`src/rtl/data_port_responder_if.sv`:
```
// data_port_responder_if
//   Groups the request/response bus and the TX FIFO stream of the data port
//   responder into one bundle. Clock and reset stay outside as plain ports.
//
//   Handshake rules for this bundle:
//   - The requester raises req together with we, bh, addr and wdata, and keeps
//     them stable until it sees ready=1.
//   - ready is a single-cycle completion pulse. rdata is only meaningful while
//     ready=1 and is 0x0000 otherwise.
//   - The TX stream follows valid/ready rules. A byte leaves the FIFO on every
//     clock edge where tx_valid and tx_ready are both 1. tx_data is the head
//     byte, and it is 0x00 while tx_valid=0.
//
//   Signals:
//     req, we, bh, addr[15:0], wdata[15:0]  requester -> responder
//     rdata[15:0], ready                    responder -> requester
//     tx_valid, tx_data[7:0]                responder -> downstream
//     tx_ready                              downstream -> responder
//     dbg_state[2:0]                        responder FSM state, for observation only
interface data_port_responder_if;
    logic        req;
    logic        we;
    logic        bh;
    logic [15:0] addr;
    logic [15:0] wdata;
    logic [15:0] rdata;
    logic        ready;
    logic        tx_valid;
    logic [7:0]  tx_data;
    logic        tx_ready;
    logic [2:0]  dbg_state;

    modport slave (
        input  req, we, bh, addr, wdata, tx_ready,
        output rdata, ready, tx_valid, tx_data, dbg_state
    );

    modport master (
        output req, we, bh, addr, wdata, tx_ready,
        input  rdata, ready, tx_valid, tx_data, dbg_state
    );
endinterface

```
`src/rtl/data_port_responder.sv`:
```
// data_port_responder
//   This is a single-request memory-mapped responder. It serves a 128-byte
//   little-endian RAM and three registers:
//     0x0000-0x007F  RAM. Halfword accesses ignore addr[0].
//     0xFF00         TXDATA. A write pushes wdata[7:0] into a 4-deep FWFT FIFO.
//                    A read returns 0x0000.
//     0xFF02         STATUS = {10'b0, count[2:0], ovf, full, empty}.
//                    Any write to it clears ovf.
//     0xFF04         CYCLE. A free-running 16-bit counter, read-only.
//   Any other address completes normally: reads return 0x0000 and writes are
//   ignored.
//
//   Access sequence: IDLE -> ACCESS -> DONE -> IDLE. ready is high in DONE.
//   If DATA_PORT_WAIT_STATE_EN is defined, IDLE -> WAIT1 -> WAIT2 -> ACCESS
//   instead. This adds two cycles of latency. The address map and the FIFO
//   behave the same in both builds.
//
//   Ports:
//     clk    rising-edge clock
//     reset  asynchronous, active-high reset
//     bus    data_port_responder_if.slave (request bus + TX stream + debug state)
module data_port_responder (
    input  logic                        clk,
    input  logic                        reset,
    data_port_responder_if.slave        bus
);

    typedef enum logic [2:0] {
        S_IDLE   = 3'd0,
        S_WAIT1  = 3'd1,
        S_WAIT2  = 3'd2,
        S_ACCESS = 3'd3,
        S_DONE   = 3'd4
    } state_t;

    state_t      r_state;
    state_t      w_state_nxt;

    // Request captured in IDLE and held for the whole access
    logic        r_we;
    logic        r_bh;
    logic [15:0] r_addr;
    logic [15:0] r_wdata;

    logic [15:0] r_rdata;
    logic [15:0] r_cycle;
    logic [7:0]  r_mem [128];

    logic [7:0]  r_fifo [4];
    logic [1:0]  r_rd_ptr;
    logic [1:0]  r_wr_ptr;
    logic [2:0]  r_count;
    logic        r_ovf;

    logic        w_access;
    logic        w_is_ram;
    logic        w_is_tx;
    logic        w_is_stat;
    logic        w_is_cyc;
    logic [6:0]  w_lo_idx;
    logic [6:0]  w_hi_idx;
    logic [15:0] w_rd_full;
    logic [15:0] w_rd_val;
    logic        w_empty;
    logic        w_full;
    logic        w_push;
    logic        w_pop;
    logic        w_push_ok;

    // ------------------------------------------------------------------
    // FSM
    // ------------------------------------------------------------------
    always_ff @(posedge clk or posedge reset) begin
        if (reset) begin
            r_state <= S_IDLE;
        end else begin
            r_state <= w_state_nxt;
        end
    end

    always_comb begin
        w_state_nxt = r_state;
        case (r_state)
            S_IDLE: begin
                if (bus.req) begin
`ifdef DATA_PORT_WAIT_STATE_EN
                    w_state_nxt = S_WAIT1;
`else
                    w_state_nxt = S_ACCESS;
`endif
                end
            end
            S_WAIT1:  w_state_nxt = S_WAIT2;
            S_WAIT2:  w_state_nxt = S_ACCESS;
            S_ACCESS: w_state_nxt = S_DONE;
            S_DONE:   w_state_nxt = S_IDLE;
            default:  w_state_nxt = S_IDLE;
        endcase
    end

    // The request is sampled only in IDLE. A req seen in any other state is ignored.
    always_ff @(posedge clk or posedge reset) begin
        if (reset) begin
            r_we    <= 1'b0;
            r_bh    <= 1'b0;
            r_addr  <= 16'h0000;
            r_wdata <= 16'h0000;
        end else if (r_state == S_IDLE && bus.req) begin
            r_we    <= bus.we;
            r_bh    <= bus.bh;
            r_addr  <= bus.addr;
            r_wdata <= bus.wdata;
        end
    end

    // ------------------------------------------------------------------
    // Address decode. All side effects happen at the edge that ends ACCESS.
    // ------------------------------------------------------------------
    assign w_access  = (r_state == S_ACCESS);
    assign w_is_ram  = (r_addr[15:7] == 9'd0);
    assign w_is_tx   = (r_addr == 16'hFF00);
    assign w_is_stat = (r_addr == 16'hFF02);
    assign w_is_cyc  = (r_addr == 16'hFF04);

    // A halfword access always uses the even/odd byte pair.
    // A byte access uses the exact byte that was addressed.
    assign w_lo_idx  = r_bh ? {r_addr[6:1], 1'b0} : r_addr[6:0];
    assign w_hi_idx  = {r_addr[6:1], 1'b1};

    // RAM has no reset. Reset forces the FSM out of ACCESS asynchronously,
    // so an aborted write never reaches the array.
    always_ff @(posedge clk) begin
        if (w_access && r_we && w_is_ram) begin
            r_mem[w_lo_idx] <= r_wdata[7:0];
            if (r_bh) begin
                r_mem[w_hi_idx] <= r_wdata[15:8];
            end
        end
    end

    always_comb begin
        w_rd_full = 16'h0000;
        if (w_is_ram) begin
            w_rd_full = {r_mem[w_hi_idx], r_mem[w_lo_idx]};
        end else if (w_is_stat) begin
            w_rd_full = {10'b0, r_count, r_ovf, w_full, w_empty};
        end else if (w_is_cyc) begin
            w_rd_full = r_cycle;
        end
        // A byte read returns only the low byte of the selected location.
        w_rd_val = r_bh ? w_rd_full : {8'h00, w_rd_full[7:0]};
    end

    always_ff @(posedge clk or posedge reset) begin
        if (reset) begin
            r_rdata <= 16'h0000;
        end else if (w_access) begin
            r_rdata <= r_we ? 16'h0000 : w_rd_val;
        end
    end

    assign bus.ready     = (r_state == S_DONE);
    assign bus.rdata     = (r_state == S_DONE) ? r_rdata : 16'h0000;
    assign bus.dbg_state = r_state;

    always_ff @(posedge clk or posedge reset) begin
        if (reset) begin
            r_cycle <= 16'h0000;
        end else begin
            r_cycle <= r_cycle + 16'd1;
        end
    end

    // ------------------------------------------------------------------
    // TX FIFO: 4 entries, first-word fall-through
    // ------------------------------------------------------------------
    assign w_empty   = (r_count == 3'd0);
    assign w_full    = (r_count == 3'd4);
    assign w_push    = w_access && r_we && w_is_tx;
    assign w_pop     = bus.tx_ready && !w_empty;
    // A pop in the same cycle frees a slot, so a full FIFO can still accept the push.
    assign w_push_ok = w_push && (!w_full || w_pop);

    always_ff @(posedge clk or posedge reset) begin
        if (reset) begin
            for (int i = 0; i < 4; i++) begin
                r_fifo[i] <= 8'h00;
            end
            r_rd_ptr <= 2'd0;
            r_wr_ptr <= 2'd0;
            r_count  <= 3'd0;
            r_ovf    <= 1'b0;
        end else begin
            if (w_push_ok) begin
                r_fifo[r_wr_ptr] <= r_wdata[7:0];
                r_wr_ptr         <= r_wr_ptr + 2'd1;
            end
            if (w_pop) begin
                r_rd_ptr <= r_rd_ptr + 2'd1;
            end
            case ({w_push_ok, w_pop})
                2'b10:   r_count <= r_count + 3'd1;
                2'b01:   r_count <= r_count - 3'd1;
                default: r_count <= r_count;
            endcase
            if (w_push && w_full && !w_pop) begin
                r_ovf <= 1'b1;
            end else if (w_access && r_we && w_is_stat) begin
                r_ovf <= 1'b0;
            end
        end
    end

    assign bus.tx_valid = !w_empty;
    assign bus.tx_data  = w_empty ? 8'h00 : r_fifo[r_rd_ptr];

endmodule

```
`src/flat_wrapper.sv`:
```
// flat-port wrapper written by rule: the top's interface ports become plain ports
module data_port_responder_flat 
  (clk, reset, bus_req, bus_we, bus_bh, bus_addr, bus_wdata, bus_tx_ready, bus_rdata, bus_ready, bus_tx_valid, bus_tx_data, bus_dbg_state);
  data_port_responder_if bus_i ();
  input  logic clk;
  input  logic reset;
  input wire logic [$bits(bus_i.req)-1:0] bus_req;
  input wire logic [$bits(bus_i.we)-1:0] bus_we;
  input wire logic [$bits(bus_i.bh)-1:0] bus_bh;
  input wire logic [$bits(bus_i.addr)-1:0] bus_addr;
  input wire logic [$bits(bus_i.wdata)-1:0] bus_wdata;
  input wire logic [$bits(bus_i.tx_ready)-1:0] bus_tx_ready;
  output wire logic [$bits(bus_i.rdata)-1:0] bus_rdata;
  output wire logic [$bits(bus_i.ready)-1:0] bus_ready;
  output wire logic [$bits(bus_i.tx_valid)-1:0] bus_tx_valid;
  output wire logic [$bits(bus_i.tx_data)-1:0] bus_tx_data;
  output wire logic [$bits(bus_i.dbg_state)-1:0] bus_dbg_state;
  assign bus_i.req = bus_req;
  assign bus_i.we = bus_we;
  assign bus_i.bh = bus_bh;
  assign bus_i.addr = bus_addr;
  assign bus_i.wdata = bus_wdata;
  assign bus_i.tx_ready = bus_tx_ready;
  assign bus_rdata = bus_i.rdata;
  assign bus_ready = bus_i.ready;
  assign bus_tx_valid = bus_i.tx_valid;
  assign bus_tx_data = bus_i.tx_data;
  assign bus_dbg_state = bus_i.dbg_state;
  data_port_responder u_core (.clk(clk), .reset(reset), .bus(bus_i));
endmodule
```
`config.mk`:
```
export PLATFORM = asap7
export DESIGN_NAME = data_port_responder_flat
export DESIGN_NICKNAME = d
export VERILOG_FILES = /design/src/rtl/data_port_responder_if.sv /design/src/rtl/data_port_responder.sv /design/src/flat_wrapper.sv
export SDC_FILE = /design/constraint.sdc
export NUM_CORES = 2
export LEC_CHECK = 0
export BUFFER_PORTS_ARGS = -buffer_cell BUFx2_ASAP7_75t_R
export CORE_MARGIN = 2.5
export CORE_UTILIZATION = 60
export CORNER = TC
export CTS_CLUSTER_DIAMETER = 15
export DETAILED_ROUTE_END_ITERATION = 16
export PLACE_DENSITY = 0.79
export SYNTH_ARGS = -nofsm -noshare
export SYNTH_HDL_FRONTEND = slang
export SYNTH_SLANG_ARGS = --single-unit
```
`constraint.sdc`:
```
# times in ps, capacitances in fF
create_clock -name clk -period 520 [get_ports clk]
set_input_delay 130 -clock clk [delete_from_list [all_inputs] [get_ports clk]]
set_output_delay 130 -clock clk [all_outputs]
set_load 1 [all_outputs]
```
# Word level (Yosys, flattened, before mapping)
# Memories as Yosys holds them, arrays and structs flattened.
# Index checks and enable logic that the tools add are counted.
# word_totals
register_bits,109
ram_bits,1024
input_bits,38
output_inout_bits,29
wordCells,80
n_memories,1
# classes
addsub,5
magnitude_cmp,3
eq_ne,11
mux,24
n_bitwise,2
n_reduce_logical,19
# memory_table
name,depth,word_bits,read_ports,rd_ports_with_merged_regs,write_ports,line_no,text
u_core.r_mem,128,8,2,0,2,data_port_responder.sv:47,logic [7:0] r_mem [128];
# ops
cell,count
two-way mux 16 bit,6
== test 16 bit (second input constant),3
bitwise mux 32 bit,1
two-way mux 8 bit,4
adder 16 x 1 -> 16 bit (second input constant),1
binary-select mux 8 bit (select 2 bit),1
demux 8 bit (select 2 bit),1
case mux 3 bit (4 select lines),1
logical AND 1 bit,10
logical NOT 9 bit,1
two-way mux 1 bit,8
== test 3 x 2 -> 1 bit (second input constant),2
== test 3 bit (second input constant),2
>= comparator 3 bit (second input constant),2
logical NOT 3 bit,2
NOT 2 -> 3 bit,2
case mux 3 bit (2 select lines),1
adder 2 x 1 -> 2 bit (second input constant),2
nonzero test 2 bit,2
adder 3 x 1 -> 3 bit (second input constant),1
== test 3 x 1 -> 1 bit (second input constant),1
logical NOT 1 bit,3
< comparator 3 x 1 -> 1 bit (second input constant),1
two-way mux 3 bit,1
5 further kinds,5

# Logic depth before layout (Yosys ltp)
# logic_depth
ltp_word,7
ltp_mapped,12
mapped_depth_nobuf,8

# Worst setup path after synthesis
# Ideal clock, no wire load.
# synth_path
kind,register -> register
startpoint,register u_core.r_addr[1]
endpoint,register u_core.r_rdata[5]
setup_time_ps,27.7
arrival_ps,356.1
required_time_ps,492.3
slack_ps,136.2
stages_incl_launch_ff,11
path_buffers,4
synth_period_minus_slack_ps,383.8
path_cell_list,DFFASRHQNx1 > BUFx3 > BUFx3 > BUFx2 > BUFx2 > AND2x2 > AO21x1 > OA211x2 > OA221x2 > OA221x2 > OAI22x1
# synth_via
elab_chain_cells,6
elab_cells_between_ends,8
classes_between,eq/ne: 2; mux: 5; memory: 1
# synth_rtl
element,line_no,text
start: declaration,data_port_responder.sv:42,logic [15:0] r_addr;
start signal: assignment,data_port_responder.sv:111,r_addr <= bus.addr;
branches (longest 3 deep; another with memory read (128 x 8 bit)),n/a,
two-way mux 16 bit (*),data_port_responder.sv:143,if (w_is_ram) begin
two-way mux 16 bit (*),data_port_responder.sv:151,"w_rd_val = r_bh ? w_rd_full : {8'h00, w_rd_full[7:0]};"
two-way mux 16 bit (*),data_port_responder.sv:158,r_rdata <= r_we ? 16'h0000 : w_rd_val;
end signal: assignment,data_port_responder.sv:158,
end: declaration,data_port_responder.sv:45,logic [15:0] r_rdata;
# Mark *: on every way between the ends.
# A chain may end at the register's enable or synchronous reset.

# Final worst setup path
# layout_path
startpoint,register u_core.r_addr[2]
endpoint,register u_core.r_rdata[2]
# Same word-level chain as after synthesis.

==> summary by stage <==
Run status
The flow ran to the end, but the final reports show violations. The checks that failed: negative setup slack.

Place
At the placement stage, the worst setup path has a slack of 38.6 ps. The global placement routability congestion is 0.684. The count of buffers inserted at the top-level ports is 66. Detailed placement ended at an HPWL of 19000 um. The cell area after placement is 863 um2. The number of placed instances with taps included is 6518.

Critical path
The worst setup slack for register-to-register paths is -33 ps. The critical path is of the register to register type. STA puts the critical path data required time at approximately 610 ps. The critical path arrival is approximately 650 ps. In this run the worst path has a maximum fanout of ~130. The category of the worst setup path launch point is a register. The number of cell instances on the worst register-to-register path is 10.

In this run the critical register-to-register path is captured at u_core.r_rdata[2]$_DFFE_PP0P_. The beginning of the worst register-to-register path is u_core.r_addr[2]$_DFFE_PP0P_. The type of element capturing the critical path is a register.

Global routing
Global routing consumed, on the M3 layer, between 30 and 40% of the routing resources. Global routing consumed, on the M2 layer, 36.4% of the routing resources. The maximum number of pins on one net before global-route repair is about 180.

The overall overflow remaining after global route is 0. The most used routing layer in global routing is M2. For this run, global-route usage on M4 was measured as 8.97%.

Across every metal layer, demand over resource in global routing totals 17.4%. The first global-routing pass estimated roughly 39000 um of wire. The number of global-route vias before repair was roughly 57k.

Run
Across the run, the number of max-cap violations was 0.

Routing
In the detailed route, the total length drawn on M4 is 5750 um. In this run the remaining antenna-violating nets after routing total 0. The detailed-routing wirelength on M2 is 7790 um. Dividing the detail-routed wire length by the instance count gives 4.29 um. The total via count in the routed design is 68.9k. For this run, design rule violations remaining after detail routing come to 0. The wire length reported by the detailed router is 28500 um. The first TritonRoute pass finished after 5 iterations.

Detailed routing placed a total of 13100 um of wire on M3. The routed via count divided by cell count is 10.4. The first routing iteration left 2138 violations.

Clocking
The clock passes through at most 3 buffers. The CTS clock-pin slew for the worst setup and hold paths is 22 ps. In this run, CTS created clock tree buffers numbering 60. The hold buffer count at cts is 0. The H-tree level count is 2. The TritonCTS clock tree is built. The clock tree root buffer cell is BUFx8. The clock latency on the worst-skew pair is 120 ps. Counting every sink on the clock net gives 1133.

Synthesis
The warning count from the yosys run is 1. In this run the cell area of the synthesized design comes to 871 um2. Synthesis handed over a netlist of between 6k and 7k instances. The proportion of synthesized chip area in sequential cells is 39.0%. The fraction of registers with async set/reset is slightly below 10%. The number of distinct library cell variants in the gate-level netlist after synthesis is 48. Counting flops and latches in the post-synthesis netlist gives 1133. The mean area per synthesized cell is 0.135 um2. The primary flip-flop cell chosen by synthesis mapping is DFFHQNx1.

Die
The region available for standard cell placement spans 0.00144 mm2. The number of cell rows is between 100 and 150. The I/O pin count is 67. The die extent in x is 43.1 um. The area of the die is 0.00186 mm2. The initial standard-cell utilization of the core is 60.6%. Measured along the y axis, the die boundary spans 43.1 um.

Power and ir drop
The analysis attributes to cell leakage a power of 875 nW. The maximum vdd drop is 9220 uV. Summing internal, switching and leakage power gives 9.46 mW. The power per cell area is about 11000 mW/mm2.

Timing
The minimum clock period is roughly 550 ps. Once routing completed, OpenROAD measured the worst setup slack at -33.1 ps. After routing, the total negative slack on setup checks comes to -168 ps. Headroom to the max-slew limit came out at 7.86%. The setup-violating endpoint count in the final report is 18. The peak clock frequency supported by timing is approximately 1800 MHz. The worst slack on hold paths is 29.9 ps.

The worst-case clock skew is around 16 ps. The total count of max-transition violations in the final report is 0. For the pin with the worst max-slew slack, the measured transition is 295 ps. The number of hold violations in the final report is 0. The share of the clock period used by the worst path after layout is 106%.

Final layout
The total of fill cells in the finished design is roughly 7.1k. 0 antenna diodes ended up in the layout. The final non-filler cell total is 6646.

The net count of the finished layout is 6283. At the end of the flow the core is filled with cells to 62.2%. The finished cells cover a little under 900 um2. In the final layout, the share of cells above drive strength 1 is about 27%. Relative to the synthesized area, the layout overhead comes to 2.71%.

Hold path
The end point of the most critical hold path is u_core.r_wdata[0]$_DFFE_PP0P_. The startpoint identified for the worst hold timing path is bus_wdata[0]. The number of stages on the worst hold path is 2. The worst hold path class is input pin to register.
## registers in the layout, summed over array words and instances, names as in the netlist
register	cells
u_core.r_ovf	1
u_core.r_we	1
u_core.r_rdata	16
u_core.bus.dbg_state	3
u_core.r_count	3
u_core.r_cycle	16
u_core.r_mem	1024
u_core.r_fifo	32
u_core.r_rd_ptr	2
u_core.r_wr_ptr	2
u_core.r_addr	16
u_core.r_wdata	16
u_core.r_bh	1
## cells in the mapped netlist, types with 13 or more instances
cell type	n	share of area, %
DFFHQNx1	1024	34
AND3x1	721	7.2
BUFx2	555	4.6
AOI21x1	550	7.4
NAND2x1	524	5.3
OAI22x1	435	7.3
AO21x1	387	3.9
OA21x2	379	4.4
INVx1	320	1.6
OA211x2	319	4.3
AND2x2	229	2.3
OR3x1	138	1.4
DFFASRHQNx1	109	4.7
OA22x2	108	1.8
BUFx3	95	0.95
NOR2x1	55	0.55
OAI21x1	53	0.71
OR2x2	45	0.45
AO32x1	43	0.58
OA33x2	42	0.70
OA222x2	39	0.78
OR4x1	39	0.46
AOI211x1	38	0.76
AND2x4	30	0.50
BUFx6f	27	0.45
OA31x2	19	0.48
AND4x1	18	0.21
AO221x1	17	0.28
OR5x1	17	0.23
AO33x2	13	0.22
## worst max-delay path by stage
stage	slack [ps]	from	to	cells past startpoint
detailed placement	39	u_core.r_addr[2]$_DFFE_PP0P_	u_core.r_rdata[9]$_DFFE_PP0P_	9
global placement	38	u_core.r_addr[2]$_DFFE_PP0P_	u_core.r_rdata[2]$_DFFE_PP0P_	9
finish	-33	u_core.r_addr[2]$_DFFE_PP0P_	u_core.r_rdata[2]$_DFFE_PP0P_	10
floorplan	99	reset	u_core.bus.dbg_state[0]$_DFFE_PP0P_	1
CTS	11	u_core.r_rd_ptr[0]$_DFFE_PP0P_	bus_tx_data[1]	5
global route	-4	u_core.r_bh$_DFFE_PP0P_	u_core.r_rdata[0]$_DFFE_PP0P_	10
## worst max-delay path: stages, from the launching register on
cell and delay (ps):
DFFASRHQNx1 73, BUFx24 38, BUFx24 50, AND2x2 62, AO21x1 26, OA22x2 26
OA211x2 40, OAI22x1 21, OA31x2 41, OR5x1 23, AO32x1 24
## placed cells by master (no fill, tap or decap), types with 138 or more instances in the layout
| cell type | Yosys | final |
|---|---|---|
| BUFx3 | 95 | 159 |
| OR3x1 | 138 | 138 |
| OA21x2 | 379 | 379 |
| AND2x2 | 229 | 228 |
| NAND2x1 | 524 | 523 |
| DFFHQNx1 | 1024 | 1024 |
| OA211x2 | 319 | 319 |
| OAI22x1 | 435 | 435 |
| AO21x1 | 387 | 386 |
| AOI21x1 | 550 | 550 |
| AND3x1 | 721 | 721 |
| INVx1 | 320 | 318 |
## cell families after synthesis
| logic type | share of synthesized area [%] |
|---|---|
| AO/OA/AOI/OAI | 34.2 |
| XOR/XNOR | 0.295 |
| buffers and inverters | 7.83 |
| flip-flops | 39.0 |
| other | 0.00502 |
| AND/OR/NAND/NOR | 18.7 |
## routing by layer
layer | vias up | share of wire (%)
M1 | 22700 | -
M2 | 36900 | 27
M3 | 7994 | 46
M4 | 1183 | 20
M5 | 112 | 5.7
M6 | 18 | 0.67
M7 | - | 0.18
## power by group
group | switching (mW) | total, mW | internal, mW
clock | 0.971 | 2.05 | 1.08
combinational | 2.95 | 4.73 | 1.78
sequential | 0.107 | 2.69 | 2.58
## timing repair
action / in CTS / in global routing
gates resized for setup: 0 / 5
setup buffers: 0 / 12
setup endpoints to repair: 0 / 53
## final cells by class
type	count	area (um2)	area share, %
Multi-Input combinational cell	4305	463	51.7
Sequential cell	1133	340	38.0
Tap cell	351	10.2	1.14
Timing Repair Buffer	311	33.8	3.78
Timing Repair inverter	1	0.0583	0.00652
Inverter	324	14.4	1.61
Clock buffer	92	25.9	2.90
Clock inverter	20	2.49	0.279
Tie cell	109	4.77	0.533
No activity file was read; power rests on OpenSTA's default activity.
